<file path="src/rtl/uart_pkg.sv">
// Shared UART definitions: FSM state encoding and frame-length constants.
// Used by both the transmitter and the receiver.
package uart_pkg;

   typedef enum logic [2:0] {
      IDLE   = 3'b000,
      START  = 3'b001,
      DATA   = 3'b010,
      PARITY = 3'b011,
      STOP   = 3'b100
   } uart_state_t;

   localparam int DATA_BITS  = 8;
   localparam int FRAME_BITS = 1 + DATA_BITS + 1 + 1;

   function automatic logic exp_parity(
      input logic [DATA_BITS-1:0] d,
      input logic                 odd
   );
      return odd ? ~^d : ^d;
   endfunction

endpackage

</file>
<file path="src/rtl/uart_rx_if.sv">
// Receiver result bundle: received byte, completion pulse, status flags.
// The receiver drives it through the master modport.
interface uart_rx_if;
   import uart_pkg::*;

   logic [DATA_BITS-1:0] rx_data;
   logic                 rx_valid;
   logic                 parity_err;
   logic                 frame_err;
   logic                 rx_busy;

   modport master (
      output rx_data,
      output rx_valid,
      output parity_err,
      output frame_err,
      output rx_busy
   );

   modport slave (
      input rx_data,
      input rx_valid,
      input parity_err,
      input frame_err,
      input rx_busy
   );

endinterface

</file>
<file path="src/rtl/uart_sync2.sv">
// Two-flop synchronizer for the asynchronous serial line.
// Both flops reset high so an idle line is never seen as a start bit.
module uart_sync2 (
   input  logic clk,
   input  logic rstn,
   input  logic d,
   output logic q
);

   logic q1;

   always_ff @(posedge clk) begin
      if (!rstn) begin
         q1 <= 1'b1;
         q  <= 1'b1;
      end else begin
         q1 <= d;
         q  <= q1;
      end
   end

endmodule

</file>
<file path="src/rtl/uart_rx.sv">
// UART receiver: 8 data bits LSB first, one parity bit, one stop bit.
// Bits are sampled mid-cell; the frame is reported at the stop-bit middle.
module uart_rx
   import uart_pkg::*;
#(
   parameter int CLK_FREQ  = 50_000_000,
   parameter int BAUD_RATE = 9600
) (
   input  logic      clk,
   input  logic      rstn,
   input  logic      rx_line,
   input  logic      parity_mode,
   uart_rx_if.master bus
);

   localparam int BIT_CYC  = CLK_FREQ / BAUD_RATE;
   localparam int HALF_CYC = BIT_CYC / 2;
   localparam int CW       = $clog2(BIT_CYC);

   localparam logic [CW-1:0] BIT_LAST  = CW'(BIT_CYC - 1);
   localparam logic [CW-1:0] HALF_LAST = CW'(HALF_CYC - 1);

   uart_state_t          state, state_n;
   logic [CW-1:0]        cnt, cnt_n;
   logic [2:0]           idx, idx_n;
   logic [DATA_BITS-1:0] sh, sh_n;
   logic                 pend, pend_n;
   logic                 armed, armed_n;
   logic [DATA_BITS-1:0] data_q, data_n;
   logic                 valid_q, valid_n;
   logic                 perr_q, perr_n;
   logic                 ferr_q, ferr_n;
   logic                 rx_s;
   logic                 bit_end;

   uart_sync2 u_sync (
      .clk  (clk),
      .rstn (rstn),
      .d    (rx_line),
      .q    (rx_s)
   );

   assign bit_end = (cnt == BIT_LAST);

   always_comb begin
      state_n = state;
      cnt_n   = cnt;
      idx_n   = idx;
      sh_n    = sh;
      pend_n  = pend;
      armed_n = armed;
      data_n  = data_q;
      valid_n = 1'b0;
      perr_n  = perr_q;
      ferr_n  = ferr_q;
      unique case (state)
         IDLE: begin
            cnt_n = '0;
            if (rx_s)
               armed_n = 1'b1;
            else if (armed)
               state_n = START;
         end
         START: begin
            if (cnt == HALF_LAST) begin
               cnt_n   = '0;
               idx_n   = '0;
               state_n = rx_s ? IDLE : DATA;
            end else begin
               cnt_n = cnt + 1'b1;
            end
         end
         DATA: begin
            if (bit_end) begin
               sh_n[idx] = rx_s;
               cnt_n     = '0;
               idx_n     = idx + 3'd1;
               if (idx == 3'd7)
                  state_n = PARITY;
            end else begin
               cnt_n = cnt + 1'b1;
            end
         end
         PARITY: begin
            if (bit_end) begin
               pend_n  = rx_s != exp_parity(sh, parity_mode);
               cnt_n   = '0;
               state_n = STOP;
            end else begin
               cnt_n = cnt + 1'b1;
            end
         end
         STOP: begin
            // leave at mid-stop so a following start edge is not missed
            if (bit_end) begin
               cnt_n   = '0;
               state_n = IDLE;
               armed_n = rx_s;
               valid_n = 1'b1;
               data_n  = sh;
               perr_n  = pend;
               ferr_n  = ~rx_s;
            end else begin
               cnt_n = cnt + 1'b1;
            end
         end
         default: state_n = IDLE;
      endcase
   end

   always_ff @(posedge clk) begin
      if (!rstn) begin
         state   <= IDLE;
         cnt     <= '0;
         idx     <= '0;
         sh      <= '0;
         pend    <= 1'b0;
         armed   <= 1'b1;
         data_q  <= '0;
         valid_q <= 1'b0;
         perr_q  <= 1'b0;
         ferr_q  <= 1'b0;
      end else begin
         state   <= state_n;
         cnt     <= cnt_n;
         idx     <= idx_n;
         sh      <= sh_n;
         pend    <= pend_n;
         armed   <= armed_n;
         data_q  <= data_n;
         valid_q <= valid_n;
         perr_q  <= perr_n;
         ferr_q  <= ferr_n;
      end
   end

   assign bus.rx_data    = data_q;
   assign bus.rx_valid   = valid_q;
   assign bus.parity_err = perr_q;
   assign bus.frame_err  = ferr_q;
   assign bus.rx_busy    = (state != IDLE);

endmodule
</file>
<file path="src/flat_wrapper.sv">
// flat-port wrapper written by rule: the top's interface ports become plain ports
module uart_rx_flat import uart_pkg::*;
#(
   parameter int CLK_FREQ  = 50_000_000,
   parameter int BAUD_RATE = 9600
)
  (clk, rstn, rx_line, parity_mode, bus_rx_data, bus_rx_valid, bus_parity_err, bus_frame_err, bus_rx_busy);
  uart_rx_if bus_i ();
  input  logic clk;
  input  logic rstn;
  input  logic rx_line;
  input  logic parity_mode;
  output wire logic [$bits(bus_i.rx_data)-1:0] bus_rx_data;
  output wire logic [$bits(bus_i.rx_valid)-1:0] bus_rx_valid;
  output wire logic [$bits(bus_i.parity_err)-1:0] bus_parity_err;
  output wire logic [$bits(bus_i.frame_err)-1:0] bus_frame_err;
  output wire logic [$bits(bus_i.rx_busy)-1:0] bus_rx_busy;
  assign bus_rx_data = bus_i.rx_data;
  assign bus_rx_valid = bus_i.rx_valid;
  assign bus_parity_err = bus_i.parity_err;
  assign bus_frame_err = bus_i.frame_err;
  assign bus_rx_busy = bus_i.rx_busy;
  uart_rx #(.CLK_FREQ(CLK_FREQ), .BAUD_RATE(BAUD_RATE)) u_core (.clk(clk), .rstn(rstn), .rx_line(rx_line), .parity_mode(parity_mode), .bus(bus_i));
endmodule
</file>
<file path="config.mk">
export PLATFORM = asap7
export DESIGN_NAME = uart_rx_flat
export DESIGN_NICKNAME = d
export VERILOG_FILES = /design/src/rtl/uart_pkg.sv /design/src/rtl/uart_rx_if.sv /design/src/rtl/uart_sync2.sv /design/src/rtl/uart_rx.sv /design/src/flat_wrapper.sv
export SDC_FILE = /design/constraint.sdc
export NUM_CORES = 1
export LEC_CHECK = 0
export ABC_AREA = 1
export BUFFER_PORTS_ARGS = -buffer_cell BUFx2_ASAP7_75t_R
export CORE_MARGIN = 1
export CORE_UTILIZATION = 45
export CORNER = WC
export DETAILED_ROUTE_END_ITERATION = 12
export GPL_TIMING_DRIVEN = 0
export PLACE_DENSITY = 0.67
export SETUP_SLACK_MARGIN = 30.0
export SLEW_MARGIN = 40
export SYNTH_ARGS = -nofsm -noshare
export SYNTH_HDL_FRONTEND = slang
export SYNTH_HIERARCHICAL = 1
export SYNTH_MINIMUM_KEEP_SIZE = 0
export SYNTH_SLANG_ARGS = --single-unit
</file>
<file path="constraint.sdc">
# times in ps, capacitances in fF
create_clock -name clk -period 580 [get_ports clk]
set_clock_uncertainty 10 [all_clocks]
set_input_delay 87 -clock clk [delete_from_list [all_inputs] [get_ports clk]]
set_output_delay 87 -clock clk [all_outputs]
set_load 5 [all_outputs]
</file>
==> results of run 1 <==
==> path summary, 6_finish.rpt <==
check                                from                          end  slack (ps)  cells past startpoint
min                                  rstn  u_core/u_sync/q1$_SDFF_PN1_           6                      2
max reg2reg  u_core/state[2]$_SDFFE_PN0P_  u_core/cnt[12]$_SDFFE_PN0P_         149                      8
min reg2reg   u_core/u_sync/q1$_SDFF_PN1_   u_core/u_sync/q$_SDFF_PN1_          64                      1
max          u_core/state[2]$_SDFFE_PN0P_  u_core/cnt[12]$_SDFFE_PN0P_         149                      8
==> logic make-up after synthesis <==
| logic type | count (synthesis) | share of synthesized area (%) |
|---|---|---|
| flip-flops | 42 | 32.09 |
| AO/OA/AOI/OAI | 60 | 17.15 |
| XOR/XNOR | 15 | 6.303 |
| AND/OR/NAND/NOR | 113 | 35.22 |
| buffers and inverters | 63 | 9.244 |
==> layer usage <==
metal	routed length, microns	global-route usage [%]	up-vias
M1	-	-	955
M2	225	12.96	1148
M3	262	11.70	52
M4	25	1.808	11
M5	12	1.642	0
M6	0	0	0
M7	0	0	-
==> cells in the mapped netlist, types with 5 or more instances <==
library cell	instances
NAND2x2	5
NOR3x1	6
NAND2x1	23
INVx1	46
NOR2x1	20
INVx2	8
NOR2x2	10
OAI21x1	16
AND3x1	11
AOI21x1	25
AO21x1	15
AND2x2	12
NOR3x2	5
DFFHQNx1	42
XOR2x2	12
NAND3x1	13
==> layout by cell type (no fill, tap or decap), types with 6 or more instances in the layout <==
cell	synthesis	layout
AND2x2	12	12
AND3x1	11	11
AO21x1	15	15
AOI21x1	25	25
BUFx2	2	22
DFFHQNx1	42	42
INVx1	46	46
INVx2	8	8
NAND2x1	23	23
NAND3x1	13	13
NOR2x1	20	20
NOR2x2	10	10
NOR3x1	6	6
OAI21x1	16	16
XOR2x2	12	12
==> layout make-up <==
class / instances / area, sq um
fillers: 450 / 39.76
multi-input cells: 188 / 22.39
flip-flops and latches: 42 / 12.25
inverters: 55 / 2.566
well taps: 66 / 1.925
repair buffers: 15 / 1.094
plain buffers: 8 / 0.9623
clock buffers: 7 / 0.7727
clock inverters: 1 / 0.07290
==> flip-flops by register name, summed over array words and instances (netlist names), 3 cells and up <==
name                cells
u_core/bus.rx_data      8
u_core/cnt             13
u_core/idx              3
u_core/sh               8
u_core/state            3
==> metrics by stage <==
stage                     setup slack (ps)  instance area [sq um]
after CTS                            150.5                  42.03
after detailed placement             163.0                  41.19
final                                149.4                  42.03
after global routing                 134.1                  42.03
after global placement               161.2                  41.19
after floorplan                      187.4                  38.17
==> report_power, final <==
group / switching (mW) / leakage [nW] / internal [mW]
Sequential: 0.000934 / 108 / 0.0683
Combinational: 0.0114 / 394 / 0.00707
Clock: 0.0227 / 14.3 / 0.0189
==> run_results.csv, run 1 <==
group,metric,value,unit
grt,grt_pass1_wl,950,microns
power,powerDensity,3089,nW/um^2
timing,fmax,2323,MHz
drt,viasPerCell,5.670,
drt,drc_errors,0,
clock_tree,numCtsBuffers,5,
timing,slew_headroom,65.63,%
setup_path,crit_chain,"INVx1 -> OA21x2 -> BUFx3 -> INVx1 -> NAND2x1 -> OAI21x1 -> BUFx12f -> AOI21x1",
grt,grt_usage,5.783,%
placed_design,portBuffers,15,
setup_path,cpPeakStageDelay,117,ps
clock_tree,cts_root_buf,"BUFx2",
timing,min_period,430.6,ps
clock_tree,cts_tree,"done",
floorplan,ios,16,
floorplan,fp.dieH,11.21,microns
power,p_leak,516.4,nW
logic_synthesis,ys_seq_area_share,32.09,%
floorplan,start_util,46.67,%
clock_tree,cts_htree_levels,2,
setup_path,slowest_stage,"DFFHQNx1",
floorplan,coreArea,81.79,sq um
drt,wire_per_inst,1.374,microns
setup_path,cp_common_cell,"INVx1",
setup_path,setup.worst_path.end_class,"register",
logic_synthesis,synth_top_area_share,32.09,%
timing,rsz0062_at_grt,"false",
grt,grt_pass1_vias,2194,
drt,vias,2166,
clock_tree,postCtsSetupRepairBufs,0,
clock_tree,clk_pin_slew,62,ps
setup_path,required,630,ps
timing,tightest_slew,110.0,ps
placed_design,dp.cells,374,
timing,hold_viol_final,0,
grt,overflow,0,
drt,antenna_left,0,
clock_tree,cts.sinks,42,
logic_synthesis,synth_cell_types,29,
logic_synthesis,ys_top_cells_by_area,"DFFHQNx1 (32%), AOI21x1 (7.6%), NAND3x1 (5.5%), INVx1 (5.3%), NAND2x1 (5.3%)",
setup_path,critPathTopFamily,"buffers and inverters",
logic_synthesis,avgSynthCellArea,0.1303,sq um
final_layout,final_util,51.39,%
placed_design,gp_congestion,0.5591,
grt,grt_max_degree,14,
clock_tree,clk_latency,82,ps
power,ir_drop,0.9100,mV
timing,tns,0,ps
logic_synthesis,syn_nets,297,
logic_synthesis,synth-async-reset-ratio,0,%
final_layout,drive_gt1_share,29.75,%
min_path,hold_class,"primary input to register",
timing,setup_violations,0,
drt,first_iter_violations,27,
final_layout,synthToLayoutAreaGrowth,10.12,%
clock_tree,postCtsHoldBufs,0,
drt,drt-total-wl,525,microns
floorplan,rows,33,
setup_path,crit_type,"register to register",
floorplan,die_w,11.21,microns
clock_tree,ctsResizeCount,0,
logic_synthesis,yosys_register_bits,42,
setup_path,crit_path_start_kind,"register",
timing,holdWs,6.262,ps
logic_synthesis,ys_warn_count,34,
final_layout,nNetsFinal,319,
setup_path,cp_num_buf_inv,4,
final_layout,antennaDiodeCount,0,
logic_synthesis,synth_area_leader_cell,"DFFHQNx1",
logic_synthesis,yosys_most_used_dff,"DFFHQNx1",
outcome,outcome,"completed",
clock_tree,clockBufferDepth,2,
setup_path,critical_path_peak_fanout,10,
floorplan,die_area,125.6,sq um
logic_synthesis,synth_cells,293,
final_layout,instances_no_fill,382,
logic_synthesis,syn_area,38.17,sq um
setup_path,cp.arrival,481,ps
power,power.total,0.1299,mW
timing,fin_crit_sh,74.23,%
timing,finalMaxSlewViolations,0,
drt,dr.pass1.iters,3,
placed_design,dp_hpwl,425.1,microns
job,max_cap_violations,0,
No activity file was read; power rests on OpenSTA's default activity.
==> run 2, diff against run 1 <==
==> constraint.sdc (replaced) <==
# times in ps, capacitances in fF
create_clock -name clk -period 430 [get_ports clk]
set_clock_uncertainty 10 [all_clocks]
set_input_delay 64.5 -clock clk [delete_from_list [all_inputs] [get_ports clk]]
set_output_delay 64.5 -clock clk [all_outputs]
set_load 5 [all_outputs]
==> run 2 against run 1 <==
Compared with the run above: die area did not move; wire length grew 8.8%; hold slack better by 0.91 ps; global-route usage increased by 0.22 points; via count is 7.8% higher; utilization up 4.1 points; maximum frequency grew 5.5%; non-clock buffer count grew 36.
==> run_results.csv, run 2 (synthesis gave the netlist of run 1 again) <==
group,metric,value,unit
outcome,outcome,"completed",
final_layout,design_area,45.36,sq um
min_path,min_path_cells,3,
placed_design,place_ws,13.02,ps
clock_tree,cts.sinks,42,
power,ir_drop,1.233,mV
placed_design,dp.cells,374,
power,powerDensity,3966,nW/um^2
placed_design,portBuffers,15,
power,combPwrFrac,17.0,%
timing,holdWs,7.170,ps
min_path,hold_class,"primary input to register",
setup_path,critical_path_peak_fanout,4,
drt,viasPerCell,5.589,
setup_path,required,483,ps
timing,setup_violations,0,
timing,tns,0,ps
placed_design,dpl_cell_area,41.19,sq um
power,sw_frac_of_total,27.18,%
floorplan,start_util,46.67,%
setup_path,crit_path_start_kind,"register",
timing,min_period,408.0,ps
grt,overflow,0,
power,p_leak,603.1,nW
final_layout,instances_no_fill,418,
power,intPower,0.1304,mW
grt,grt_pass1_vias,2331,
timing,hold_viol_final,0,
setup_path,cp.arrival,461,ps
final_layout,drive_gt1_share,38.92,%
power,seqPwrFrac,51.7,%
power,power.total,0.1799,mW
timing,fin_crit_sh,94.89,%
setup_path,cpPeakStageDelay,107,ps
clock_tree,clk_latency,82,ps
timing,rsz0062_at_grt,"true",
grt,grt_usage,6.005,%
floorplan,rows,33,
setup_path,reg2reg_depth,6,
final_layout,largest_reg_flops,13,
grt,grt_pass1_wl,986,microns
setup_path,crit_chain,"BUFx2 -> AND3x1 -> NAND3x1 -> NOR3x1 -> AND2x2 -> NOR2x1",
floorplan,ios,16,
clock_tree,numCtsBuffers,5,
floorplan,die_area,125.6,sq um
min_path,min_to,"u_core/u_sync/q$_SDFF_PN1_",
final_layout,layout_common_cells,"BUFx2 (47), INVx1 (43), DFFHQNx1 (42)",
drt,wire_per_inst,1.366,microns
drt,first_iter_violations,30,
drt,drc_errors,0,
final_layout,layout_commonest_cell,"BUFx2",
job,max_cap_violations,0,
setup_path,crit_type,"register to register",
clock_tree,clk_pin_slew,62,ps
setup_path,reg2reg_to,"u_core/sh[2]$_SDFFE_PN0P_",
timing,fmax,2451,MHz
floorplan,die_w,11.21,microns
floorplan,fp.dieH,11.21,microns
setup_path,r2r_start,"u_core/state[2]$_SDFFE_PN0P_",
drt,drt-total-wl,571,microns
setup_path,critPathTopFamily,"simple AND/OR/NAND/NOR gates",
power,p_sw,0.04889,mW
clock_tree,cts_tree,"done",
drt,vias,2336,
timing,timing.final.ws_setup,21.99,ps
setup_path,cp_num_buf_inv,1,
final_layout,synthToLayoutAreaGrowth,18.83,%
clock_tree,cts_root_buf,"BUFx2",
drt,dr.pass1.iters,3,
floorplan,coreArea,81.79,sq um
final_layout,nNetsFinal,355,
timing,tightest_slew,110.5,ps
timing,slew_headroom,65.47,%
clock_tree,cts_htree_levels,2,
final_layout,antennaDiodeCount,0,
drt,antenna_left,0,
timing,finalMaxSlewViolations,0,
placed_design,gp_congestion,0.5591,
placed_design,dp_hpwl,425.1,microns
setup_path,r2r_slack,22,ps
setup_path,slowest_stage,"DFFHQNx1",
grt,grt_max_degree,14,
min_path,min-delay-start,"rstn",
power,power.share.clock,31.3,%
final_layout,top_register,"u_core/cnt",
clock_tree,clockBufferDepth,2,
setup_path,setup.worst_path.end_class,"register",
final_layout,final_util,55.45,%
[run 2: worst max path at each step]
| stage | start | to | slack [ps] | depth (start not counted) |
|---|---|---|---|---|
| finish | u_core/state[2]$_SDFFE_PN0P_ | u_core/sh[2]$_SDFFE_PN0P_ | 22 | 6 |
| global route | u_core/state[2]$_SDFFE_PN0P_ | u_core/sh[2]$_SDFFE_PN0P_ | 9 | 6 |
| CTS | u_core/state[2]$_SDFFE_PN0P_ | u_core/sh[4]$_SDFFE_PN0P_ | 28 | 7 |
| detailed placement | u_core/cnt[4]$_SDFFE_PN0P_ | u_core/cnt[12]$_SDFFE_PN0P_ | 13 | 9 |
| global placement | u_core/state[2]$_SDFFE_PN0P_ | u_core/cnt[12]$_SDFFE_PN0P_ | 11 | 8 |
| floorplan | u_core/cnt[4]$_SDFFE_PN0P_ | u_core/cnt[12]$_SDFFE_PN0P_ | 37 | 9 |
[run 2: area by class of cell]
| class | count | area (sq um) |
|---|---|---|
| fillers | 455 | 36.44 |
| repair buffers | 51 | 4.024 |
| plain buffers | 8 | 0.9914 |
| inverters | 55 | 2.610 |
| flip-flops and latches | 42 | 12.25 |
| clock buffers | 7 | 0.7727 |
| well taps | 66 | 1.925 |
| multi-input cells | 188 | 22.72 |
| clock inverters | 1 | 0.07290 |
[run 2: power by group through the flow]
stage,clock network (mW),logic [mW],registers (mW)
2_1_floorplan,0,0.0223,0.0973
3_3_place_gp,0,0.0253,0.0974
3_5_place_dp,0,0.0255,0.0974
4_1_cts,0.0573,0.0281,0.0930
5_1_grt,0.0597,0.0318,0.0932
6_report,0.0563,0.0306,0.0930
[run 2: repair_timing]
| item | CTS | global route |
|---|---|---|
| hold buffers | 2 | 0 |
| gates resized for setup | 4 | 8 |
| setup buffers | 19 | 15 |
| endpoints found under the setup margin | 35 | 39 |
| hold endpoints to repair | 2 | 0 |
| pin swaps | 3 | 1 |
[run 2: worst register-to-register path, stage by stage, from the launching register on]
cell and delay (ps):
DFFHQNx1 107, BUFx2 48, AND3x1 47, NAND3x1 74, NOR3x1 46, AND2x2 41, NOR2x1 16
[run 2: routing by layer]
| layer | global-route usage (%) | routed length (microns) | up-vias | share of wire, % |
|---|---|---|---|---|
| M7 | 0 | 0 | - | 0 |
| M6 | 0 | 0 | 0 | 0 |
| M5 | 1.642 | 12 | 0 | 2.1 |
| M4 | 1.808 | 30 | 11 | 5.3 |
| M3 | 12.57 | 299 | 63 | 52 |
| M2 | 13.07 | 229 | 1236 | 40 |
| M1 | - | - | 1026 | - |
==> run 3, diff against run 2 <==
==> constraint.sdc (replaced) <==
# times in ps, capacitances in fF
create_clock -name clk -period 520 [get_ports clk]
set_clock_uncertainty 10 [all_clocks]
set_input_delay 78 -clock clk [delete_from_list [all_inputs] [get_ports clk]]
set_output_delay 78 -clock clk [all_outputs]
set_load 5 [all_outputs]
==> run 3 against run 2 <==
Compared with the run above: clock-buffer cell count is the same; sequential power is 17% lower; hold slack better by 14 ps; sequential cell count unchanged; global-route usage fell by 0.20 points; wire length is 7.5% lower; first-iteration DRC count decreased by 17%; power is 19% lower; critical path type unchanged.
==> run_results.csv, run 3 (synthesis gave the netlist of run 1 again) <==
group,metric,value,unit
clock_tree,cts_htree_levels,2,
clock_tree,clk_latency,82,ps
timing,setup_violations,0,
final_layout,nNetsFinal,321,
drt,viasPerCell,5.643,
setup_path,required,570,ps
drt,drc_errors,0,
timing,rsz0062_at_grt,"false",
final_layout,largest_reg_flops,13,
power,powerDensity,3438,nW/um^2
floorplan,coreArea,81.79,sq um
power,ir_drop,1.016,mV
final_layout,antennaDiodeCount,0,
outcome,outcome,"completed",
final_layout,top_register,"u_core/cnt",
drt,first_iter_violations,25,
placed_design,dp_hpwl,425.1,microns
power,power.total,0.1450,mW
floorplan,die_area,125.6,sq um
timing,hold_viol_final,0,
timing,min_period,430.6,ps
grt,grt_usage,5.800,%
clock_tree,cts_root_buf,"BUFx2",
clock_tree,ctsResizeCount,0,
timing,timing.final.ws_setup,89.44,ps
floorplan,fp.dieH,11.21,microns
floorplan,rows,33,
setup_path,r2r_slack,89,ps
grt,grt_pass1_vias,2199,
clock_tree,clockBufferDepth,2,
timing,slew_headroom,65.62,%
final_layout,drive_gt1_share,30.19,%
timing,fin_crit_sh,82.80,%
clock_tree,numCtsBuffers,5,
final_layout,synthToLayoutAreaGrowth,10.51,%
clock_tree,postCtsHoldBufs,2,
final_layout,layout_common_cells,"INVx1 (46), DFFHQNx1 (42), AOI21x1 (25)",
floorplan,die_w,11.21,microns
placed_design,place_ws,103.0,ps
floorplan,ios,16,
setup_path,crit_type,"register to register",
final_layout,layout_commonest_cell,"INVx1",
drt,antenna_left,0,
timing,tns,0,ps
drt,drt-total-wl,528,microns
setup_path,cp.arrival,481,ps
placed_design,gp_congestion,0.5591,
min_path,hold_class,"primary input to register",
timing,tightest_slew,110.0,ps
timing,fmax,2323,MHz
drt,dr.pass1.iters,3,
job,max_cap_violations,0,
clock_tree,cts_tree,"done",
clock_tree,postCtsSetupRepairBufs,0,
setup_path,critical_path_peak_fanout,10,
timing,finalMaxSlewViolations,0,
grt,grt_pass1_wl,953,microns
floorplan,start_util,46.67,%
setup_path,setup.worst_path.end_class,"register",
power,p_leak,518.4,nW
drt,wire_per_inst,1.375,microns
grt,grt_max_degree,14,
clock_tree,clk_pin_slew,62,ps
drt,vias,2167,
setup_path,crit_path_start_kind,"register",
clock_tree,cts.sinks,42,
grt,overflow,0,
placed_design,portBuffers,15,
run 3: area by class of cell:
type	count	area, sq um
timing repair buffer	17	1.239
sequential	42	12.25
buffer	8	0.9623
clock inverter	1	0.07290
multi-input combinational	188	22.39
tap	66	1.925
clock buffer	7	0.7727
inverter	55	2.566
fill	454	39.61
run 3: worst paths after layout:
kind,from,to,cells after the start
max,u_core/state[2]$_SDFFE_PN0P_,u_core/cnt[12]$_SDFFE_PN0P_,8
min,rstn,u_core/u_sync/q$_SDFF_PN1_,3
max reg2reg,u_core/state[2]$_SDFFE_PN0P_,u_core/cnt[12]$_SDFFE_PN0P_,8
min reg2reg,u_core/u_sync/q1$_SDFF_PN1_,u_core/u_sync/q$_SDFF_PN1_,1
run 3: power by group:
part	total, mW	switching [mW]	leakage [nW]	internal (mW)
clock network	0.0465	0.0254	14.3	0.0211
registers	0.0773	0.00104	108	0.0762
logic	0.0212	0.0128	396	0.00803
total	0.145	0.0392	518	0.105
run 3: per-layer routing:
layer  vias to the layer above  global-route usage (%)  share of wire (%)  routed length (microns)
M7                           -                       0                  0                        0
M6                           0                       0                  0                        0
M5                           0                   1.642                2.3                       12
M4                          11                   1.808                4.7                       25
M3                          52                   11.72                 50                      264
M2                        1145                   13.02                 43                      226
M1                         959                       -                  -                        -
run 3: through the flow:
step,cells,hold WS [ps],util [%],area (sq um)
final,384,20.68,51.57,42.18
after global routing,384,16.98,51.57,42.18
after CTS,384,17.35,51.57,42.18
after detailed placement,374,65.86,50.36,41.19
after global placement,374,64.43,50.36,41.19
after floorplan,293,58.43,-,38.17
run 3: critical path, stage by stage (launching register included):
cell,delay (ps)
DFFHQNx1,117
INVx1,42
OA21x2,40
BUFx3,38
INVx1,27
NAND2x1,25
OAI21x1,36
BUFx12f,48
AOI21x1,21
